==> config.mk <==
export PLATFORM = asap7
export DESIGN_NAME = approx_mult_err_monitor
export DESIGN_NICKNAME = d
export VERILOG_FILES = /design/src/rtl/approx_mult_err_monitor.sv
export SDC_FILE = /design/constraint.sdc
export NUM_CORES = 1
export LEC_CHECK = 0
export BUFFER_PORTS_ARGS = -buffer_cell BUFx2_ASAP7_75t_R
export CORE_MARGIN = 1
export CORE_UTILIZATION = 40
export CORNER = BC
export CTS_CLUSTER_SIZE = 16
export DETAILED_ROUTE_END_ITERATION = 8
export PLACE_DENSITY = 0.57
export SETUP_SLACK_MARGIN = 2.0
export SYNTH_ARGS = -nofsm -noshare
export SYNTH_HDL_FRONTEND = slang
export SYNTH_SLANG_ARGS = --single-unit
==> constraint.sdc <==
# times in ps, capacitances in fF
create_clock -name clk -period 1480 [get_ports clk]
set_input_delay 296 -clock clk [delete_from_list [all_inputs] [get_ports clk]]
set_output_delay 296 -clock clk [all_outputs]
set_load 3 [all_outputs]
==> src/rtl/approx_mult_err_monitor.sv <==
// Error-statistics monitor for approximate N x N multipliers: sample count, mismatch count,
// error-distance sum and maximum. ERR_MON_WORST_CAPTURE_EN adds worst_a/worst_b/worst_y capture.
//
// state  | meaning
// -------+-------------------------------------------------------------
// IDLE   | after reset, samples ignored, waiting for start
// RUN    | in_ready=1, samples accepted until one carries in_last
// DRAIN  | two cycles letting the last sample reach the accumulators
// DONE   | done pulses on entry, statistics final and held
module approx_mult_err_monitor #(
   parameter int N     = 8,
   parameter int CNT_W = 17,
   parameter int SUM_W = 33
) (
   input  logic             clk,
   input  logic             rst_n,
   input  logic             start,
   input  logic             in_valid,
   input  logic             in_last,
   input  logic [N-1:0]     a,
   input  logic [N-1:0]     b,
   input  logic [2*N-1:0]   Y,
   output logic             in_ready,
   output logic             busy,
   output logic             done,
   output logic [CNT_W-1:0] sample_cnt,
   output logic [CNT_W-1:0] err_cnt,
   output logic [SUM_W-1:0] ed_sum,
`ifdef ERR_MON_WORST_CAPTURE_EN
   output logic [N-1:0]     worst_a,
   output logic [N-1:0]     worst_b,
   output logic [2*N-1:0]   worst_y,
`endif
   output logic [2*N-1:0]   ed_max
);

   localparam int PW = 2 * N;

   typedef enum logic [1:0] {
      S_IDLE  = 2'd0,
      S_RUN   = 2'd1,
      S_DRAIN = 2'd2,
      S_DONE  = 2'd3
   } state_t;

   state_t state_q, state_d;
   logic   drain_q, drain_d;
   logic   done_q, done_d;
   logic   accept;

   // ---------------- FSM: state register ----------------
   always_ff @(posedge clk or negedge rst_n) begin
      if (!rst_n) begin
         state_q <= S_IDLE;
         drain_q <= 1'b0;
         done_q  <= 1'b0;
      end else begin
         state_q <= state_d;
         drain_q <= drain_d;
         done_q  <= done_d;
      end
   end

   // ---------------- FSM: next state ----------------
   // Drain is a down-counter loaded on the last sample; terminal count 0 enters DONE,
   // which lines up with the last sample landing in the accumulators.
   always_comb begin
      state_d = state_q;
      drain_d = drain_q;
      done_d  = 1'b0;
      if (start) begin
         state_d = S_RUN;
         drain_d = 1'b0;
      end else begin
         unique case (state_q)
            S_IDLE: ;
            S_RUN: begin
               if (in_valid && in_last) begin
                  state_d = S_DRAIN;
                  drain_d = 1'b1;
               end
            end
            S_DRAIN: begin
               if (drain_q == 1'b0) begin
                  state_d = S_DONE;
                  done_d  = 1'b1;
               end else begin
                  drain_d = drain_q - 1'b1;
               end
            end
            S_DONE: ;
            default: state_d = S_IDLE;
         endcase
      end
   end

   // ---------------- FSM: outputs ----------------
   always_comb begin
      in_ready = (state_q == S_RUN);
      busy     = (state_q == S_RUN) || (state_q == S_DRAIN);
      done     = done_q;
   end

   assign accept = (state_q == S_RUN) && in_valid && !start;

   // ---------------- stage 1: input capture ----------------
   logic          s1_vld_q;
   logic [N-1:0]  s1_a_q, s1_b_q;
   logic [PW-1:0] s1_y_q;

   always_ff @(posedge clk or negedge rst_n) begin
      if (!rst_n) begin
         s1_vld_q <= 1'b0;
         s1_a_q   <= '0;
         s1_b_q   <= '0;
         s1_y_q   <= '0;
      end else begin
         s1_vld_q <= accept;
         if (accept) begin
            s1_a_q <= a;
            s1_b_q <= b;
            s1_y_q <= Y;
         end
      end
   end

   // ---------------- stage 2: exact product and error distance ----------------
   logic [PW-1:0] exact_c, ed_c;
   logic          s2_vld_q, s2_mis_q;
   logic [PW-1:0] s2_ed_q;

   assign exact_c = {{N{1'b0}}, s1_a_q} * {{N{1'b0}}, s1_b_q};
   assign ed_c    = (exact_c >= s1_y_q) ? (exact_c - s1_y_q) : (s1_y_q - exact_c);

   always_ff @(posedge clk or negedge rst_n) begin
      if (!rst_n) begin
         s2_vld_q <= 1'b0;
         s2_mis_q <= 1'b0;
         s2_ed_q  <= '0;
      end else begin
         s2_vld_q <= s1_vld_q && !start;
         if (s1_vld_q) begin
            s2_ed_q  <= ed_c;
            s2_mis_q <= (ed_c != '0);
         end
      end
   end

`ifdef ERR_MON_WORST_CAPTURE_EN
   logic [N-1:0]  s2_a_q, s2_b_q;
   logic [PW-1:0] s2_y_q;

   always_ff @(posedge clk or negedge rst_n) begin
      if (!rst_n) begin
         s2_a_q <= '0;
         s2_b_q <= '0;
         s2_y_q <= '0;
      end else if (s1_vld_q) begin
         s2_a_q <= s1_a_q;
         s2_b_q <= s1_b_q;
         s2_y_q <= s1_y_q;
      end
   end
`endif

   // ---------------- stage 3: saturating accumulators ----------------
   logic [CNT_W-1:0] sample_cnt_q, sample_cnt_d;
   logic [CNT_W-1:0] err_cnt_q, err_cnt_d;
   logic [SUM_W-1:0] ed_sum_q, ed_sum_d;
   logic [PW-1:0]    ed_max_q, ed_max_d;
   logic [CNT_W:0]   cnt_inc, err_inc;
   logic [SUM_W:0]   sum_inc;

   assign cnt_inc = {1'b0, sample_cnt_q} + {{CNT_W{1'b0}}, 1'b1};
   assign err_inc = {1'b0, err_cnt_q} + {{CNT_W{1'b0}}, s2_mis_q};
   assign sum_inc = {1'b0, ed_sum_q} + {{(SUM_W + 1 - PW){1'b0}}, s2_ed_q};

`ifdef ERR_MON_WORST_CAPTURE_EN
   logic [N-1:0]  worst_a_q, worst_a_d, worst_b_q, worst_b_d;
   logic [PW-1:0] worst_y_q, worst_y_d;
`endif

   always_comb begin
      sample_cnt_d = sample_cnt_q;
      err_cnt_d    = err_cnt_q;
      ed_sum_d     = ed_sum_q;
      ed_max_d     = ed_max_q;
`ifdef ERR_MON_WORST_CAPTURE_EN
      worst_a_d    = worst_a_q;
      worst_b_d    = worst_b_q;
      worst_y_d    = worst_y_q;
`endif
      if (start) begin
         sample_cnt_d = '0;
         err_cnt_d    = '0;
         ed_sum_d     = '0;
         ed_max_d     = '0;
`ifdef ERR_MON_WORST_CAPTURE_EN
         worst_a_d    = '0;
         worst_b_d    = '0;
         worst_y_d    = '0;
`endif
      end else if (s2_vld_q) begin
         sample_cnt_d = cnt_inc[CNT_W] ? {CNT_W{1'b1}} : cnt_inc[CNT_W-1:0];
         err_cnt_d    = err_inc[CNT_W] ? {CNT_W{1'b1}} : err_inc[CNT_W-1:0];
         ed_sum_d     = sum_inc[SUM_W] ? {SUM_W{1'b1}} : sum_inc[SUM_W-1:0];
         // Strict compare so a tie keeps the earliest worst sample.
         if (s2_ed_q > ed_max_q) begin
            ed_max_d  = s2_ed_q;
`ifdef ERR_MON_WORST_CAPTURE_EN
            worst_a_d = s2_a_q;
            worst_b_d = s2_b_q;
            worst_y_d = s2_y_q;
`endif
         end
      end
   end

   always_ff @(posedge clk or negedge rst_n) begin
      if (!rst_n) begin
         sample_cnt_q <= '0;
         err_cnt_q    <= '0;
         ed_sum_q     <= '0;
         ed_max_q     <= '0;
      end else begin
         sample_cnt_q <= sample_cnt_d;
         err_cnt_q    <= err_cnt_d;
         ed_sum_q     <= ed_sum_d;
         ed_max_q     <= ed_max_d;
      end
   end

`ifdef ERR_MON_WORST_CAPTURE_EN
   always_ff @(posedge clk or negedge rst_n) begin
      if (!rst_n) begin
         worst_a_q <= '0;
         worst_b_q <= '0;
         worst_y_q <= '0;
      end else begin
         worst_a_q <= worst_a_d;
         worst_b_q <= worst_b_d;
         worst_y_q <= worst_y_d;
      end
   end

   assign worst_a = worst_a_q;
   assign worst_b = worst_b_q;
   assign worst_y = worst_y_q;
`endif

   assign sample_cnt = sample_cnt_q;
   assign err_cnt    = err_cnt_q;
   assign ed_sum     = ed_sum_q;
   assign ed_max     = ed_max_q;

endmodule
# --- Yosys cells after proc, flatten, opt, wreduce, memory -nomap -nowiden ---
# Index checks and enable logic that the tools add are counted.
# Widths: inputs -> output; s select.
totals:
  regBits: 138
  out_inout_bits: 86
op_classes:
  add_sub_neg: 6
  multipliers: 1
  order_cmp: 2
  n_eq_ne: 4
  muxes: 24
  n_reduce_logical: 13
op_table:
  columns: ["operator", "count"]
  rows:
  - ["$mux 17", 6]
  - ["$mux 33", 3]
  - ["$mux 16", 4]
  - ["$add 33x16->34", 1]
  - ["$sub 16x16->16", 2]
  - ["$add 17x1->18", 1]
  - ["$add 17x1->18 const B", 1]
  - ["$ge 16x16->1", 1]
  - ["$gt 16x16->1", 1]
  - ["$mul 8x8->16", 1]
  - ["$reduce_bool 16->1", 1]
  - ["$mux 1", 6]
  - ["$mux 2", 3]
  - ["$logic_and 1x1->1", 4]
  - ["$pmux 2 s2", 1]
  - ["$reduce_and 2->1", 2]
  - ["$reduce_bool 2->1", 2]
  - ["$ne 3x2->1 const B", 1]
  - ["$ne 3x3->1 const B", 1]
  - ["$reduce_and 3->1", 1]
  - ["$reduce_bool 3->1", 1]
  - ["$eq 2x1->1 const B", 1]
  - ["$eq 2x2->1 const B", 1]
  - ["$pmux 1 s2", 1]
  - ["other kinds (3)", 3]

# --- Longest topological paths before layout ---
# Gate-level depths: netlist of run 1.
logic_depth:
  word_depth: 4
  ltp_mapped: 25
  mapped_depth_nobuf: 23

# --- Worst setup path before layout of run 1 ---
# Ideal clock, no wire load.
synth_path:
  kind: "reg2reg"
  from: "register s1_a_q[7]"
  to: "register s2_ed_q[1]"
  setup_ps: 14.7
  arrival_ps: 604.4
  required_time_ps: 1465.3
  path_slack_ps: 860.9
  path_stages_with_launch: 23
  n_path_buf: 2
  synth_period_minus_slack_ps: 619.1
  path_cell_list: "DFFASRHQNx1 -> BUFx2 -> NOR2x1 -> FAx1 -> INVx1 -> FAx1 -> INVx1 -> FAx1 -> INVx1 -> FAx1 -> OR2x2 -> OA211x2 -> OA21x2 -> OA31x2 -> XNOR2x2 -> XNOR2x1 -> OR3x1 -> OR4x2 -> BUFx3 -> OA211x2 -> AO21x1 -> XOR2x2 -> OA21x2"
synth_between:
  elab_chain_cells: 3
synth_lines:
  columns: ["element", "line_no", "source"]
  rows:
  - ["from (decl)", "108", "logic [N-1:0] s1_a_q, s1_b_q;"]
  - ["from (signal assigned)", "114", "s1_a_q <= '0;"]
  - ["from (signal assigned)", "120", "s1_a_q <= a;"]
  - ["$mul 8x8->16", "132", "assign exact_c = {{N{1'b0}}, s1_a_q} * {{N{1'b0}}, s1_b_q};"]
  - ["$ge 16x16->1", "133", "assign ed_c = (exact_c >= s1_y_q) ? (exact_c - s1_y_q) : (s1_y_q - exact_c);"]
  - ["$mux 16", "133", null]
  - ["to (signal assigned)", "139", "s2_ed_q <= '0;"]
  - ["to (signal assigned)", "143", "s2_ed_q <= ed_c;"]
  - ["to (decl)", "130", "logic [PW-1:0] s2_ed_q;"]
# No other way between the ends.
# A chain may end at the register's enable or synchronous reset.

# --- Final worst setup path of run 1 ---
layout_path:
  from: "register s1_a_q[1]"
  to: "register s2_ed_q[14]"
layout_between:
  elab_chain_cells: 3
  word_cells_on_any_way: 5
  classes_between: "add/sub (2); mul (1); order compare (1); mux (1)"
layout_lines:
  columns: ["element", "line_no"]
  rows:
  - ["$mul 8x8->16 (*)", "132"]
  - ["$sub 16x16->16 or $ge 16x16->1 (tied branches)", "133"]
  - ["$mux 16 (*)", "133"]
# Every way passes the cells marked *; elsewhere a longest branch is shown, timed or not.

==> metrics.yaml, run 1 <==
place:
  gp_congestion: 0.567
  dpl.cell_count: 1646
  portBuffers: 122
  hpwl_um: 2800
  placed_area_um2: 183
yosys:
  ys_ff_latch: 138
  avgSynthCellArea_um2: 0.129
  seq_area_frac_synth: 0.311
  synthesis.area_um2: 168
  ys.flop_type: "DFFASRHQNx1"
  yosysWarnings: 1
  syn_inst: 1299
  ys_types: 42
  async_flop_share: 1.00
sta:
  hold_violations: 0
  slew_headroom: 0.338
  post-route-period-util: 0.478
  skew_ps: 5.08
  clock.fmax_mhz: 1410
  slew_viol_final: 0
  finalSetupTns_ps: 0
  rsz0062_at_grt: "false"
  tightest_slew_ps: 212
  setup_viol: 0
  fin_crit_ps: 707
worst_setup_path:
  crit_type: "flop to flop"
  critPathArrivalTime_ps: 758
  cp.required_ps: 1531
  cp_num_buf_inv: 4
  path_depth: 23
  crit_path_end_kind: "flop"
  cp_max_fo: 17
  slowest_stage: "DFFASRHQNx1"
  r2r_slack_ps: 773
  crit_path_start_kind: "flop"
  reg2reg_depth: 23
  critPathMaxStageDelay_ps: 76
  critPathTopFamily: "simple AND/OR/NAND/NOR gates"
  path_cells: "NOR2x1, NAND2x1, INVx1, FAx1, XOR2x2, FAx1, FAx1, INVx1, FAx1, INVx1, FAx1, INVx1, AO221x1, AND3x1, OR2x2, XOR2x2, AND2x2, AND5x1, NOR2x1, OAI21x1, AO21x1, AO221x1, AO31x2"
  cpMostUsedCell: "FAx1"
floorplan:
  die_h_um: 22.5
  die_x_um: 22.5
  core_region_area_um2: 414
  pin_count: 123
  fp-row-count: 75
  dieArea_um2: 506
  initial_utilization: 0.406
pwr:
  ir_drop_mv: 3.15
  power_mw: 1.42
  p_leak_nw: 104
  power_density_nw_per_um2: 7540
grt:
  grt_pass1_wl_um: 5750
  grt_max_degree: 78
  overflow: 0
  grtUsageTotal: 0.0889
  first_global_vias: 11000
finish:
  fin_nets: 1590
  final_common_cell: "INVx1"
  final_cell_mix: "205 x INVx1, 141 x NOR2x1, 138 x DFFASRHQNx1, 138 x TIEHIx1, 122 x BUFx2"
  finalInstanceArea_um2: 189
  drive_gt1_frac: 0.319
  instances_no_fill: 1678
  num_antenna_cells: 0
  areaGrowthSynthToFinish_pct: 12.1
detailed_routing:
  dr.pass1.iters: 4
  first_iter_violations: 306
  drc: 0
  wl_um: 3670
  post_drt_wl_per_cell_um: 2.19
  drtAntennaViolNets: 0
  drt-vias-per-instance: 7.18
  vias: 12000
clocking:
  clockBufferDepth: 2
  path_clk_slew_ps: 13
  cts_tree: "built"
  clock_latency_ps: 67
  holdBufCountCts: 0
  cts_resized: 0
  clock_tree.root_cell: "BUFx4"
  h-tree-depth: 4
  cts_made_buffers: 17
  clock_sinks: 138
  cts_setup_buffers: 0
status:
  outcome: "finished clean"
run:
  drv_cap: 0
hold_path:
  hold_class: "flop to flop"
  hold_depth: 1
[registers in the layout, indices dropped and copies added, names as in the netlist]
register / cells
done: 1
s1_a_q: 8
ed_sum: 33
drain_q: 1
s2_ed_q: 16
s2_vld_q: 1
err_cnt: 17
sample_cnt: 17
s1_y_q: 16
ed_max: 16
s2_mis_q: 1
s1_b_q: 8
s1_vld_q: 1
state_q: 2
[Yosys cell counts (4+ instances only)]
master	number	area, um2
INVx1	205	8.97
NOR2x1	141	12.3
DFFASRHQNx1	138	52.3
AO21x1	95	8.31
BUFx2	63	4.59
XNOR2x2	57	9.14
NAND2x1	54	4.72
OR3x1	53	4.64
OA211x2	49	5.72
MAJx2	47	6.17
OA21x2	47	4.80
FAx1	38	7.76
OR2x2	38	3.32
AND2x2	36	3.15
XOR2x2	34	5.45
OR4x1	33	3.37
OAI21x1	26	3.03
AND3x1	24	2.10
AO221x1	24	3.50
AOI211x1	15	2.62
AOI21x1	15	1.75
OA31x2	9	1.97
AND4x1	8	0.816
AO22x1	7	0.919
XNOR2x1	7	1.22
NOR3x1	5	0.802
AO32x1	4	0.467
AOI221x1	4	0.816
OR5x1	4	0.467
[layout make-up]
class	count	area, um2
multi-input combinational	889	102
clock inverter	9	1.09
tap	150	4.37
inverter	205	8.97
tie	138	6.04
fill	2266	226
timing repair buffer	126	9.26
sequential	138	52.3
clock buffer	23	4.55
[cell families after synthesis]
| group | Yosys count | share of synthesized area |
|---|---|---|
| AOI/OAI and AO/OA | 308 | 0.215 |
| xor gates and xnor gates | 98 | 0.0941 |
| adders and majority gates | 85 | 0.0828 |
| buffers and inverters | 271 | 0.0826 |
| DFF | 138 | 0.311 |
| other | 1 | 0.000260 |
| and+or+nand+nor | 398 | 0.214 |
[power by group]
part | switching (mW) | internal [mW] | total [mW]
sequential | 0.0455 | 0.123 | 0.169
clock | 0.0634 | 0.0904 | 0.154
combinational | 0.540 | 0.558 | 1.10
total | 0.649 | 0.772 | 1.42
[path summary, 6_finish.rpt]
| kind | start | end |
|---|---|---|
| setup reg to reg | s1_a_q[1] | s2_ed_q[14] |
| setup / recovery | s1_a_q[1] | s2_ed_q[14] |
| max in group asynchronous | rst_n | ed_sum[2] |
| min in group asynchronous | rst_n | ed_max[9] |
| hold reg to reg | sample_cnt[16] | sample_cnt[16] |
| hold / removal | sample_cnt[16] | sample_cnt[16] |
[metal layers]
layer  vias up  global-route usage  wire, um
M1        4544                   -         -
M2        6912               0.204      1490
M3         499               0.184      1860
M4          86              0.0239       232
M5           2              0.0212        90
M6           0                   0         0
M7           -                   0         0
[stage by stage]
stage	worst slack (ps)	hold WS (ps)	util
3_3_place_gp	782	42.4	0.441
4_1_cts	771	43.6	0.455
2_1_floorplan	861	40.3	-
6_report	773	43.1	0.455
5_1_grt	745	44.6	0.455
3_5_place_dp	777	43.4	0.441
Power figures use the tool's default switching activity.
==> run 2, diff against run 1 <==
- clock period: 1480 -> 710 ps (I/O delays scaled with it)
==> run 2 against run 1 <==
Compared with the run above: power grew 110%; clock power increased by 92%; final cell count grew 0.77%; combinational power is 110% higher; count of clock-buffer cells in the layout is 4 lower; largest power group unchanged.
==> metrics.yaml, run 2 (synthesized netlist as in run 1, its figures left out) <==
place:
  portBuffers: 122  # unchanged
  gp_congestion: 0.570  # was 0.567
  hpwl_um: 2840  # was 2800 um
grt:
  overflow: 0  # unchanged
  use_m3: 0.182  # was 0.184
  grt.busiest_layer: "M2"  # unchanged
  grt_pass1_wl_um: 5790  # was 5750 um
  grtUsageTotal: 0.0898  # was 0.0889
  grt_use_m2: 0.209  # was 0.204
  grt.m4_usage: 0.0265  # was 0.0239
  grt_max_degree: 71  # was 78
  first_global_vias: 11000  # about the same
clocking:
  clock_tree.root_cell: "BUFx4"  # unchanged
  cts_tree: "built"  # unchanged
  cts_made_buffers: 17  # unchanged
  clock_latency_ps: 67  # about the same
  clock_sinks: 138  # unchanged
  cts_resized: 0  # unchanged
  clockBufferDepth: 2  # unchanged
  holdBufCountCts: 0  # unchanged
  cts_setup_buffers: 0  # unchanged
  h-tree-depth: 4  # unchanged
  path_clk_slew_ps: 15  # was 13 ps
worst_setup_path:
  crit_path_start_kind: "flop"  # unchanged
  cp_max_fo: 17  # unchanged
  crit_path_end_kind: "flop"  # unchanged
  critPathTopFamily: "adder cells"  # was simple AND/OR/NAND/NOR gates
  critPathMaxStageDelay_ps: 103  # was 76 ps
  slowest_stage: "FAx1"  # was DFFASRHQNx1
  cpMostUsedCell: "FAx1"  # unchanged
  cp_num_buf_inv: 2  # was 4
  crit_type: "flop to flop"  # unchanged
  path_cells: "NOR2x1, FAx1, INVx1, FAx1, INVx1, FAx1, XOR2x2, OR4x1, OA21x2, OA31x2, XNOR2x2, XNOR2x1, OR3x1, OR4x2, OAI21x1, AO21x1, AO221x1, AO31x2"  # was NOR2x1, NAND2x1, INVx1, FAx1, XOR2x2, FAx1, FAx1, INVx1, FAx1, INVx1, FAx1, INVx1, AO221x1, AND3x1, OR2x2, XOR2x2, AND2x2, AND5x1, NOR2x1, OAI21x1, AO21x1, AO221x1, AO31x2
  cp.required_ps: 760  # was 1531 ps
  critPathArrivalTime_ps: 723  # was 758 ps
floorplan:
  die_h_um: 22.5  # unchanged
  fp-row-count: 75  # unchanged
  core_region_area_um2: 414  # unchanged
  die_x_um: 22.5  # unchanged
  pin_count: 123  # unchanged
  initial_utilization: 0.406  # unchanged
  dieArea_um2: 506  # unchanged
sta:
  clock.fmax_mhz: 1490  # was 1410 MHz
  post-route-period-util: 0.948  # was 0.478
  fin_crit_ps: 673  # was 707 ps
  skew_ps: 4.85  # was 5.08 ps
  tightest_slew_ps: 204  # was 212 ps
  finalSetupTns_ps: 0  # unchanged
  slew_viol_final: 0  # unchanged
  hold_violations: 0  # unchanged
  slew_headroom: 0.362  # was 0.338
  rsz0062_at_grt: "false"  # unchanged
  setup_viol: 0  # unchanged
finish:
  largest_reg_flops: 33  # unchanged
  final-seq-area_um2: 52.3  # unchanged
  num_antenna_cells: 0  # unchanged
  fillCellCount: 2254  # was 2,266
  final_common_cell: "INVx1"  # unchanged
  final_cell_mix: "205 x INVx1, 141 x NOR2x1, 138 x DFFASRHQNx1, 138 x TIEHIx1, 121 x BUFx2"  # was 205 x INVx1, 141 x NOR2x1, 138 x DFFASRHQNx1, 138 x TIEHIx1, 122 x BUFx2
  areaGrowthSynthToFinish_pct: 12.4  # was 12.1%
  multiInputGateArea_um2: 102  # unchanged
  fin_nets: 1603  # was 1,590
  drive_gt1_frac: 0.324  # was 0.319
detailed_routing:
  drtAntennaViolNets: 0  # unchanged
  drc: 0  # unchanged
  wl_um: 3680  # was 3670 um
  vias: 12100  # was 12,000
  drt-vias-per-instance: 7.15  # was 7.18
  first_iter_violations: 293  # was 306
  dr.pass1.iters: 3  # was 4
  post_drt_wl_per_cell_um: 2.18  # was 2.19 um
pwr:
  ir_drop_mv: 6.96  # was 3.15 mV
  power_density_nw_per_um2: 15700  # was 7540 nW/um2
  power_mw: 2.96  # was 1.42 mW
  p_leak_nw: 105  # was 104 nW
run:
  drv_cap: 0  # unchanged
status:
  outcome: "finished clean"  # unchanged
hold_path:
  hold_class: "flop to flop"  # unchanged
-- run 2: final timing paths --
path                           startpoint        endpoint  slack, ps  cells after the start
hold reg to reg            sample_cnt[16]  sample_cnt[16]         43                      1
max in group asynchronous           rst_n       s1_b_q[7]        492                      2
setup reg to reg                s1_a_q[4]     s2_ed_q[14]         37                     18
setup / recovery                s1_a_q[4]     s2_ed_q[14]         37                     18
hold / removal             sample_cnt[16]  sample_cnt[16]         43                      1
min in group asynchronous           rst_n       ed_max[9]         99                      1
-- run 2: metal layers --
metal	wire length, um	share of wire	vias up
M4	262	0.071	89
M3	1860	0.50	555
M2	1480	0.40	6882
M6	0	0	0
M1	-	-	4569
M7	0	0	-
M5	82	0.022	0
-- run 2: cell type report --
type                    instances  area share
flip-flops and latches        138       0.277
inverters                     205      0.0475
repair buffers                139      0.0553
tie cells                     138      0.0319
well taps                     150      0.0231
clock inverters                13     0.00594
clock buffers                  19      0.0200
multi-input cells             889       0.539
-- run 2: metrics by stage --
step / instance area [um2] / util / std cells / hold slack (ps) / setup WS [ps]
detailed placement: 184 / 0.444 / 1659 / 43.8 / 39.9
CTS: 189 / 0.456 / 1691 / 44.1 / 33.4
global placement: 184 / 0.444 / 1659 / 43.8 / 47.4
finish: 189 / 0.456 / 1691 / 43.4 / 36.9
floorplan: 174 / - / 1436 / 40.3 / 90.9
global route: 189 / 0.456 / 1691 / 45.5 / 7.46
-- run 2: where the power goes --
part	switching (mW)	leakage, nW	total (mW)	internal (mW)
Combinational	1.15	85.8	2.33	1.18
Clock	0.134	4.42	0.295	0.160
Sequential	0.0826	14.6	0.340	0.257
Total	1.36	105	2.96	1.60
==> run 3, diff against run 2 <==
- BUFFER_PORTS_ARGS: -buffer_cell BUFx2_ASAP7_75t_R -> not set
- CORE_ASPECT_RATIO: not set -> 1.5
- DONT_BUFFER_PORTS: not set -> 1
- PLACE_DENSITY: 0.57 -> 0.55
==> run 3 against run 2 <==
Compared with the run above: maximum frequency fell by 1.4%; critical path depth unchanged; power increased by 2.4%; cell area is 2.8% lower; critical endpoint unchanged; flip-flop and latch count unchanged; combinational power about the same; critical path type unchanged; largest cell class unchanged.
==> metrics.yaml, run 3 (synthesized netlist as in run 1, its figures left out) <==
place:
  portBuffers: 0  # was 122
  hpwl_um: 2790  # was 2840 um
  dp_slack_ps: 37.1  # was 39.9 ps
  gp_congestion: 0.551  # was 0.570
detailed_routing:
  drt-vias-per-instance: 7.13  # was 7.15
  drtAntennaViolNets: 0  # unchanged
  wl_um: 3630  # was 3680 um
  vias: 11500  # was 12,100
  dr.pass1.iters: 4  # was 3
  first_iter_violations: 271  # was 293
  drc: 0  # unchanged
  post_drt_wl_per_cell_um: 2.26  # was 2.18 um
worst_setup_path:
  cp.required_ps: 753  # was 760 ps
  cpMostUsedCell: "FAx1"  # unchanged
  critPathMaxStageDelay_ps: 104  # was 103 ps
  cp_num_buf_inv: 2  # unchanged
  critPathArrivalTime_ps: 726  # was 723 ps
  slowest_stage: "FAx1"  # unchanged
  path_cells: "NOR2x1, FAx1, INVx1, FAx1, INVx1, FAx1, XOR2x2, OR4x1, OA21x2, OA31x2, XNOR2x2, XNOR2x1, OR3x1, OR4x2, OAI21x1, AO21x1, AO221x1, AO31x2"  # unchanged
  crit_type: "flop to flop"  # unchanged
  crit_path_start_kind: "flop"  # unchanged
  critPathTopFamily: "adder cells"  # unchanged
  cp_max_fo: 17  # unchanged
  crit_path_end_kind: "flop"  # unchanged
clocking:
  cts_resized: 0  # unchanged
  clock_tree.root_cell: "BUFx8"  # was BUFx4
  clockBufferDepth: 2  # unchanged
  h-tree-depth: 4  # unchanged
  cts_setup_buffers: 0  # unchanged
  cts_tree: "built"  # unchanged
  clock_latency_ps: 63  # was 67 ps
  clock_sinks: 138  # unchanged
  path_clk_slew_ps: 13  # was 15 ps
  holdBufCountCts: 0  # unchanged
  cts_made_buffers: 17  # unchanged
finish:
  fillCellCount: 2134  # was 2,254
  fin_nets: 1485  # was 1,603
  final_common_cell: "INVx1"  # unchanged
  drive_gt1_frac: 0.268  # was 0.324
  largest_reg_flops: 33  # unchanged
  fin_util: 0.443  # was 0.456
  final_cell_mix: "205 x INVx1, 141 x NOR2x1, 138 x DFFASRHQNx1, 138 x TIEHIx1, 95 x AO21x1"  # was 205 x INVx1, 141 x NOR2x1, 138 x DFFASRHQNx1, 138 x TIEHIx1, 121 x BUFx2
  num_antenna_cells: 0  # unchanged
  areaGrowthSynthToFinish_pct: 9.26  # was 12.4%
floorplan:
  core_region_area_um2: 414  # about the same
  die_h_um: 27.1  # was 22.5 um
  pin_count: 123  # unchanged
  die_x_um: 18.7  # was 22.5 um
  fp-row-count: 92  # was 75
  dieArea_um2: 508  # was 506 um2
  initial_utilization: 0.406  # about the same
sta:
  hold_violations: 0  # unchanged
  fin_crit_ps: 682  # was 673 ps
  post-route-period-util: 0.961  # was 0.948
  setup_viol: 0  # unchanged
  rsz0062_at_grt: "false"  # unchanged
  clock.fmax_mhz: 1470  # was 1490 MHz
  slew_headroom: 0.287  # was 0.362
  tightest_slew_ps: 228  # was 204 ps
  skew_ps: 8.27  # was 4.85 ps
  slew_viol_final: 0  # unchanged
  finalSetupTns_ps: 0  # unchanged
  fin_ws_ps: 27.6  # was 36.9 ps
run:
  drv_cap: 0  # unchanged
pwr:
  p_leak_nw: 99.9  # was 105 nW
  power_density_nw_per_um2: 16500  # was 15,700 nW/um2
  ir_drop_mv: 5.97  # was 6.96 mV
  power_mw: 3.03  # was 2.96 mW
grt:
  grt_max_degree: 139  # was 71
  grtUsageTotal: 0.0869  # was 0.0898
  first_global_vias: 10600  # was 11,000
  overflow: 0  # unchanged
  grt_pass1_wl_um: 5610  # was 5790 um
status:
  outcome: "finished clean"  # unchanged
hold_path:
  hold_class: "flop to flop"  # unchanged
==> run 3: path summary, 6_finish.rpt <==
kind                           startpoint              to  slack (ps)  cells past startpoint
max                             s1_b_q[6]     s2_ed_q[14]          28                     18
min in group asynchronous           rst_n   sample_cnt[4]          63                      0
max reg2reg                     s1_b_q[6]     s2_ed_q[14]          28                     18
max in group asynchronous           rst_n       s1_a_q[0]         574                      0
min                        sample_cnt[16]  sample_cnt[16]          42                      1
min reg2reg                sample_cnt[16]  sample_cnt[16]          42                      1
==> run 3: per-layer routing <==
layer / vias up / global-route usage / wire length (um)
M5: 2 / 0.0188 / 71
M7: - / 0 / 0
M3: 396 / 0.203 / 2050
M6: 0 / 0 / 0
M1: 4332 / - / -
M4: 57 / 0.0217 / 228
M2: 6676 / 0.174 / 1280
==> run 3: cell type report <==
cell class,instances,area [um2],area share
tie,138,6.04,0.0329
timing repair buffer,21,1.84,0.0100
multi-input combinational,889,102,0.555
clock inverter,14,1.79,0.00976
clock buffer,18,5.48,0.0298
sequential,138,52.3,0.285
inverter,205,8.97,0.0488
tap,184,5.37,0.0292
==> run 3: through the flow <==
step                hold WS [ps]  instances  area (um2)
global route                44.1       1607         184
floorplan                   40.3       1436         174
detailed placement          42.3       1575         176
global placement            42.1       1575         176
CTS                         42.5       1607         184
finish                      42.2       1607         184
==> run 3: worst reg2reg max path, stage delays in order, from the launching register on <==
cell,delay (ps)
DFFASRHQNx1,68
NOR2x1,25
FAx1,46
INVx1,13
FAx1,63
INVx1,14
FAx1,104
XOR2x2,44
OR4x1,15
OA21x2,17
OA31x2,21
XNOR2x2,33
XNOR2x1,24
OR3x1,28
OR4x2,35
OAI21x1,44
AO21x1,29
AO221x1,24
AO31x2,16
==> run 3: report_power, final <==
| part | internal [mW] | switching, mW | leakage (nW) |
|---|---|---|---|
| Clock | 0.235 | 0.159 | 6.59 |
| Combinational | 1.18 | 1.12 | 78.7 |
| Sequential | 0.258 | 0.0790 | 14.6 |
| Total | 1.67 | 1.36 | 99.9 |
